--- config.mk ---
export PLATFORM = asap7
export DESIGN_NAME = key_conditioner
export DESIGN_NICKNAME = d
export VERILOG_FILES = /design/src/rtl/key_conditioner.sv
export SDC_FILE = /design/constraint.sdc
export NUM_CORES = 1
export LEC_CHECK = 0
export BUFFER_PORTS_ARGS = -buffer_cell BUFx2_ASAP7_75t_R
export CORE_MARGIN = 1
export CORE_UTILIZATION = 55
export CORNER = TC
export DETAILED_ROUTE_END_ITERATION = 7
export PLACE_DENSITY = 0.76
export SYNTH_ARGS = -nofsm -noshare
export SYNTH_HDL_FRONTEND = slang
export SYNTH_SLANG_ARGS = --single-unit
export TNS_END_PERCENT = 30
--- constraint.sdc ---
# times in ps, capacitances in fF
create_clock -name clk -period 257 [get_ports clk]
set_clock_uncertainty 20 [all_clocks]
set_input_delay 12.85 -clock clk [delete_from_list [all_inputs] [get_ports clk]]
set_output_delay 12.85 -clock clk [all_outputs]
set_load 2 [all_outputs]
--- src/rtl/key_conditioner.sv ---
// Multi-channel key conditioner: 2-flop synchronizer, counter debounce,
// press/release edge pulses and a per-channel auto-repeat FSM.
module key_conditioner #(
  parameter int unsigned N             = 4,
  parameter int unsigned DEBOUNCE      = 16,
  parameter int unsigned ACTIVE_LOW    = 1,
  parameter int unsigned HOLD_DELAY    = 8,
  parameter int unsigned REPEAT_PERIOD = 4
) (
  input  logic         clk,
  input  logic         reset,
  input  logic         repeat_en,
  input  logic [N-1:0] key,
  output logic [N-1:0] press,
  output logic [N-1:0] rel,
  output logic [N-1:0] held
);

  localparam int unsigned CW   = $clog2(DEBOUNCE + 1);
  localparam int unsigned RMAX = (HOLD_DELAY > REPEAT_PERIOD) ? HOLD_DELAY : REPEAT_PERIOD;
  localparam int unsigned RW   = $clog2(RMAX + 1);

  // Raw level of a released key; synchronizers reset to it so nothing looks pressed
  localparam logic [N-1:0] RELEASED = (ACTIVE_LOW != 0) ? {N{1'b1}} : {N{1'b0}};

  localparam logic [1:0] S_IDLE   = 2'd0;
  localparam logic [1:0] S_DELAY  = 2'd1;
  localparam logic [1:0] S_REPEAT = 2'd2;

  logic [N-1:0]    sync1;
  logic [N-1:0]    sync2;
  logic [N-1:0]    level;
  logic [N-1:0]    db;
  logic [N-1:0]    db_d;
  logic [N-1:0]    press_d;
  logic [N-1:0]    rel_d;
  logic [N-1:0]    rise;
  logic [N-1:0]    fall;
  logic [N-1:0]    rep;
  logic [CW-1:0]   cnt_q  [N];
  logic [CW-1:0]   cnt_d  [N];
  logic [1:0]      st_q   [N];
  logic [1:0]      st_d   [N];
  logic [RW-1:0]   rcnt_q [N];
  logic [RW-1:0]   rcnt_d [N];

  assign level = (ACTIVE_LOW != 0) ? ~sync2 : sync2;
  assign held  = db;

  // Debounce, edge detection and repeat next-state for every channel
  always_comb begin
    db_d    = db;
    press_d = '0;
    rel_d   = '0;
    rise    = '0;
    fall    = '0;
    rep     = '0;
    for (int i = 0; i < N; i++) begin
      cnt_d[i]  = cnt_q[i];
      st_d[i]   = st_q[i];
      rcnt_d[i] = rcnt_q[i];

      if (level[i] == db[i]) begin
        cnt_d[i] = '0;
      end else if (cnt_q[i] == CW'(DEBOUNCE - 1)) begin
        cnt_d[i] = '0;
        db_d[i]  = level[i];
        rise[i]  = level[i];
        fall[i]  = ~level[i];
      end else begin
        cnt_d[i] = CW'(cnt_q[i] + 1'b1);
      end

      case (st_q[i])
        S_IDLE: begin
          rcnt_d[i] = '0;
          if (rise[i] && repeat_en) st_d[i] = S_DELAY;
        end
        S_DELAY: begin
          if (rcnt_q[i] == RW'(HOLD_DELAY - 1)) begin
            st_d[i]   = S_REPEAT;
            rcnt_d[i] = '0;
            rep[i]    = 1'b1;
          end else begin
            rcnt_d[i] = RW'(rcnt_q[i] + 1'b1);
          end
        end
        S_REPEAT: begin
          if (rcnt_q[i] == RW'(REPEAT_PERIOD - 1)) begin
            rcnt_d[i] = '0;
            rep[i]    = 1'b1;
          end else begin
            rcnt_d[i] = RW'(rcnt_q[i] + 1'b1);
          end
        end
        default: begin
          st_d[i]   = S_IDLE;
          rcnt_d[i] = '0;
        end
      endcase

      // Release or disable wins over a due repeat so it never lands with rel
      if (st_q[i] != S_IDLE && (fall[i] || !repeat_en)) begin
        st_d[i]   = S_IDLE;
        rcnt_d[i] = '0;
        rep[i]    = 1'b0;
      end

      press_d[i] = rise[i] | rep[i];
      rel_d[i]   = fall[i];
    end
  end

  always_ff @(posedge clk or negedge reset) begin
    if (!reset) begin
      sync1 <= RELEASED;
      sync2 <= RELEASED;
      db    <= '0;
      press <= '0;
      rel   <= '0;
      for (int i = 0; i < N; i++) begin
        cnt_q[i]  <= '0;
        st_q[i]   <= S_IDLE;
        rcnt_q[i] <= '0;
      end
    end else begin
      sync1 <= key;
      sync2 <= sync1;
      db    <= db_d;
      press <= press_d;
      rel   <= rel_d;
      for (int i = 0; i < N; i++) begin
        cnt_q[i]  <= cnt_d[i];
        st_q[i]   <= st_d[i];
        rcnt_q[i] <= rcnt_d[i];
      end
    end
  end

endmodule

# Word level (Yosys, flattened, before mapping)
# Cells that the tools add are included.
# totals
word_cells	178
inputBits	7
out_inout_bits	12
register_bits	64
# op_classes
reduce_logical	29
n_addsub	8
bitwise_logic	13
eq_ne	36
mux	72
# op_table
operator	count
$mux W4	12
$mux W5	8
$pmux W4 S2	4
$mux W1	28
$mux W2	12
$ne A3 B3 Y1 const B	8
$pmux W2 S3	4
$add A5 B1 Y5 const B	4
$eq A5 B4 Y1 const B	4
$add A4 B1 Y4 const B	4
$eq A4 B2 Y1 const B	4
$eq A4 B3 Y1 const B	4
$reduce_and A3 Y1	4
$eq A2 B1 Y1 const B	4
$eq A2 B2 Y1 const B	4
$logic_and A1 B1 Y1	8
$logic_not A2 Y1	4
$ne A2 B2 Y1 const B	4
$not A1 Y1	8
$pmux W1 S2	4
$reduce_and A2 Y1	4
$reduce_bool A2 Y1	4
$eq A1 B1 Y1	4
$logic_or A1 B1 Y1	4
other kinds (3)	6

# Logic depth before layout (Yosys ltp)
# depth
depth_word	8
mapped_depth	5
ltp_nobuf	4

# Least setup slack after synthesis
# No wires, ideal clock.
# synth_timing
path_kind	flip-flop to flip-flop
startpoint	reg cnt_q[0] in the netlist's numbering
endpoint	reg rcnt_q[2] in the netlist's numbering
path_buffers	0
stages_incl_launch_ff	5
t_arrival_ps	230.0
synth_period_minus_slack_ps	258.5
required_time_ps	228.5
setup_time_ps	8.5
setup_slack_ps	-1.5
path_cell_list	DFFASRHQNx1 > OR4x1 > OR3x1 > OA21x2 > OA211x2
# synth_lines
item	line	rtl
start: declaration	40	logic [CW-1:0] cnt_q [N];
start signal: indexed assignment	133	cnt_q[i] <= cnt_d[i];
end signal: indexed assignment	135	rcnt_q[i] <= rcnt_d[i];
end: declaration	44	logic [RW-1:0] rcnt_q [N];

# Final worst setup path
# layout_timing
startpoint	reg cnt_q[8] in the netlist's numbering
endpoint	reg st_q[2] in the netlist's numbering
# layout_between
elab_chain_cells	7
elab_cells_between_ends	13
cone_classes	eq/ne (4); mux (5); reduce/logical (4)
# layout_rtl
item	line	rtl
$eq A5 B4 Y1 (*)	65	end else if (cnt_q[i] == CW'(DEBOUNCE - 1)) begin
$mux W1	65	
$mux W1	63	if (level[i] == db[i]) begin
$logic_or A1 B1 Y1	103	if (st_q[i] != S_IDLE && (fall[i] || !repeat_en)) begin
$logic_and A1 B1 Y1	103	
$ne A3 B3 Y1 (no line) or $ne A2 B2 Y1 (tied branches)	-	
$reduce_and A3 Y1 (no line)	-	
end signal: indexed assignment	134	st_q[i] <= st_d[i];
end: declaration	42	logic [1:0] st_q [N];
# Mark *: on every way between the ends. The rest lies on a longest branch, timed or not.
# A chain may end at the register's enable or synchronous reset.

==> results.toml <==
[status]
run_status = "completed"

[clocking]
cts.root.buffer_cell = "BUFx2_ASAP7_75t_R"
clock_tree.htree_level_count = 3
clk-insertion-delay-late_ps = 63
cts.reportedPaths.clkPinSlew_ps = 31
cts-buffers-inserted = 9
clockBufferDepth = 2
clock_tree_from_tritoncts = "built"
clock-sinks = 64

[critical_path]
slowest_cell_on_the_critical_path = "DFFASRHQNx1_ASAP7_75t_R"
cp.arrival_ps = 289
worstPathMaxFanout = 7
critical_path_class = "flop to flop"
worstPathRequired_ps = 296
end_kind = "flop"
critical-path-top-delay-family = "simple AND/OR/NAND/NOR gates"
crit_chain = "OR4x2 -> OR3x1 -> OA21x2 -> AO32x1"
cp.buffers_inverters = 0
cp-start-kind = "flop"
slowest_delay_ps = 67

[grt]
track_usage_pct = 7.44
globalRoute.totalOverflow = 0
via_count_of_the_first_global_routing_pass = 2662
grt_start_max_net_pins = 28
wire_length_of_the_first_global_routing_pass_um = 1150

[logic_synthesis]
synth_area_leaders = "DFFASRHQNx1_ASAP7_75t_R, AND3x1_ASAP7_75t_R, AND2x2_ASAP7_75t_R"
synth_area_per_inst_um2 = 0.164
syn_inst = 265
synth_cell_types = 27
ys.warnings.count = 1
cell_area_after_synthesis_um2 = 43.4
synthFlopType = "DFFASRHQNx1_ASAP7_75t_R"
seq_total_area_yosys_pct = 55.9
netlist.area_leader.share_pct = 55.9
async_flop_share_pct = 100
netlist.top_cell.by_area = "DFFASRHQNx1_ASAP7_75t_R"
synth_seq_cells = 64

[routing]
detailedRoute.firstPassIterationCount = 3
post_drt_wl_per_cell_um = 1.43
drc = 0
detail_route.wirelength.m2_um = 257
final_antenna_net_count = 0
postRouteWirelength_um = 676
wl_m4_um = 55
first_iter_violations = 57
m3_wire_length_um = 345
post_drt_via_cell_ratio = 6.07
via_count = 2871

[worst_hold_path]
holdCritPathClass = "primary input to asynchronous set/reset pin"

[finish]
multi_input_comb_area_um2 = 17.5
area_growth_syn_to_layout_pct = 26.2
n_fill_cell = 398
seqCellArea_um2 = 24.3
commonest_non_fill_non_tap_cells_in_the_layout = "DFFASRHQNx1_ASAP7_75t_R, TIEHIx1_ASAP7_75t_R, BUFx2_ASAP7_75t_R"
final_nets = 412
share_of_final_layout_standard_cells_stronger_than_drive_strength_1_pct = 36.9
antenna_diode_count = 0

[die]
die_y_um = 10.9
chipWidth_um = 10.9
design.core.area_um2 = 76.5
die_footprint_um2 = 118
initial_utilization_pct = 56.7
count_of_boundary_i_o_pins = 19
rows = 32

[timing]
setup_tns_ps = 0
post_route_minimum_period_ps = 251
clock.fmax_mhz = 3990
max-slew-margin-rel_pct = 64.1
setup_viol_count_final = 0
hold_viol_final = 0
share_of_the_clock_period_used_by_the_worst_path_after_layout_pct = 97.5
finalMaxSlewViolations = 0
postLayoutSetupSlackWorst_ps = 6.30
rsz0062_at_grt = "false"
hold_slack_ps = 3.44
worst-slew-pin-transition_ps = 115

[placed_design]
portBuffers = 18
preCtsSetupSlack_ps = 11.8
hpwlAfterDp_um = 462
final_gp_congestion = 0.551

[job]
max_cap_viol_count = 0

[power]
power_density_mw_per_mm2 = 7980
total_leakage_power_uw = 0.0391
vdd_ir_drop_max_mv = 2.57
## cells in the mapped netlist, types with 6 or more instances
cell,instances
NOR2x1_ASAP7_75t_R,12
AND2x2_ASAP7_75t_R,24
DFFASRHQNx1_ASAP7_75t_R,64
INVx1_ASAP7_75t_R,36
AO21x1_ASAP7_75t_R,6
AO32x1_ASAP7_75t_R,8
NOR3x1_ASAP7_75t_R,6
OR3x1_ASAP7_75t_R,11
OA21x2_ASAP7_75t_R,13
OA211x2_ASAP7_75t_R,6
XOR2x2_ASAP7_75t_R,9
XNOR2x2_ASAP7_75t_R,8
AND3x1_ASAP7_75t_R,27
## sequential cells by signal (all words and copies together) (netlist names)
signal  cells
rcnt_q     16
held        4
sync2       4
st_q        8
press       4
sync1       4
cnt_q      20
rel         4
## per-stage QoR
step | utilization, % | std cells | cell area (um2) | power [uW]
floorplan | - | 328 | 46.2 | 216
global placement | 66.7 | 429 | 51.1 | 233
detailed placement | 66.7 | 429 | 51.1 | 234
CTS | 71.5 | 472 | 54.7 | 438
global route | 71.6 | 473 | 54.8 | 450
finish | 71.6 | 473 | 54.8 | 437
## where the power goes
group	total (uW)	internal (uW)	switching [uW]
logic	50.5	24.0	26.5
registers	185	181	3.98
clock network	201	102	99.7
## kinds of logic after synthesis
logic type	Yosys count	share of synthesized area (%)
AO/OA/AOI/OAI	45	12.0
XOR/XNOR	17	6.28
buffers and inverters	37	3.80
flip-flops	64	55.9
other	1	0.101
AND/OR/NAND/NOR	101	21.9
## layout make-up
cell class	instances	area share (%)
Timing Repair Buffer	67	9.58
Inverter	36	2.87
Clock buffer	14	2.77
Tap cell	64	3.41
Clock inverter	1	0.133
Sequential cell	64	44.3
Tie cell	64	5.11
Multi-Input combinational cell	163	31.9
## path summary, 6_finish.rpt
kind,to,cells after the start,slack [ps],start
max reg2reg,st_q[2],4,6,cnt_q[8]
max in group asynchronous,sync2[1],5,145,reset
min,rcnt_q[12],5,3,reset
min reg2reg,sync2[0],1,21,sync1[0]
min in group clk,sync1[2],6,11,key[2]
max,st_q[2],4,6,cnt_q[8]
## worst reg2reg max path, stage delays in order, from the launching register on
cell and delay [ps]:
DFFASRHQNx1_ASAP7_75t_R 67, OR4x2_ASAP7_75t_R 54, OR3x1_ASAP7_75t_R 36, OA21x2_ASAP7_75t_R 35, AO32x1_ASAP7_75t_R 35
## timing repair
action / in CTS / in global routing
endpoints found under the hold margin: 73 / 0
setup buffers: 0 / 1
gates resized for setup: 0 / 0
hold buffers: 28 / 0
endpoints found under the setup margin: 0 / 1
## layer usage
metal / share of wire, % / global-route usage, %
M2: 38 / 16.2
M3: 51 / 15.2
M4: 8.1 / 2.01
M5: 2.5 / 3.16
M6: 0 / 0
M7: 0 / 0
Note: power is estimated with default switching activity, not from simulation.
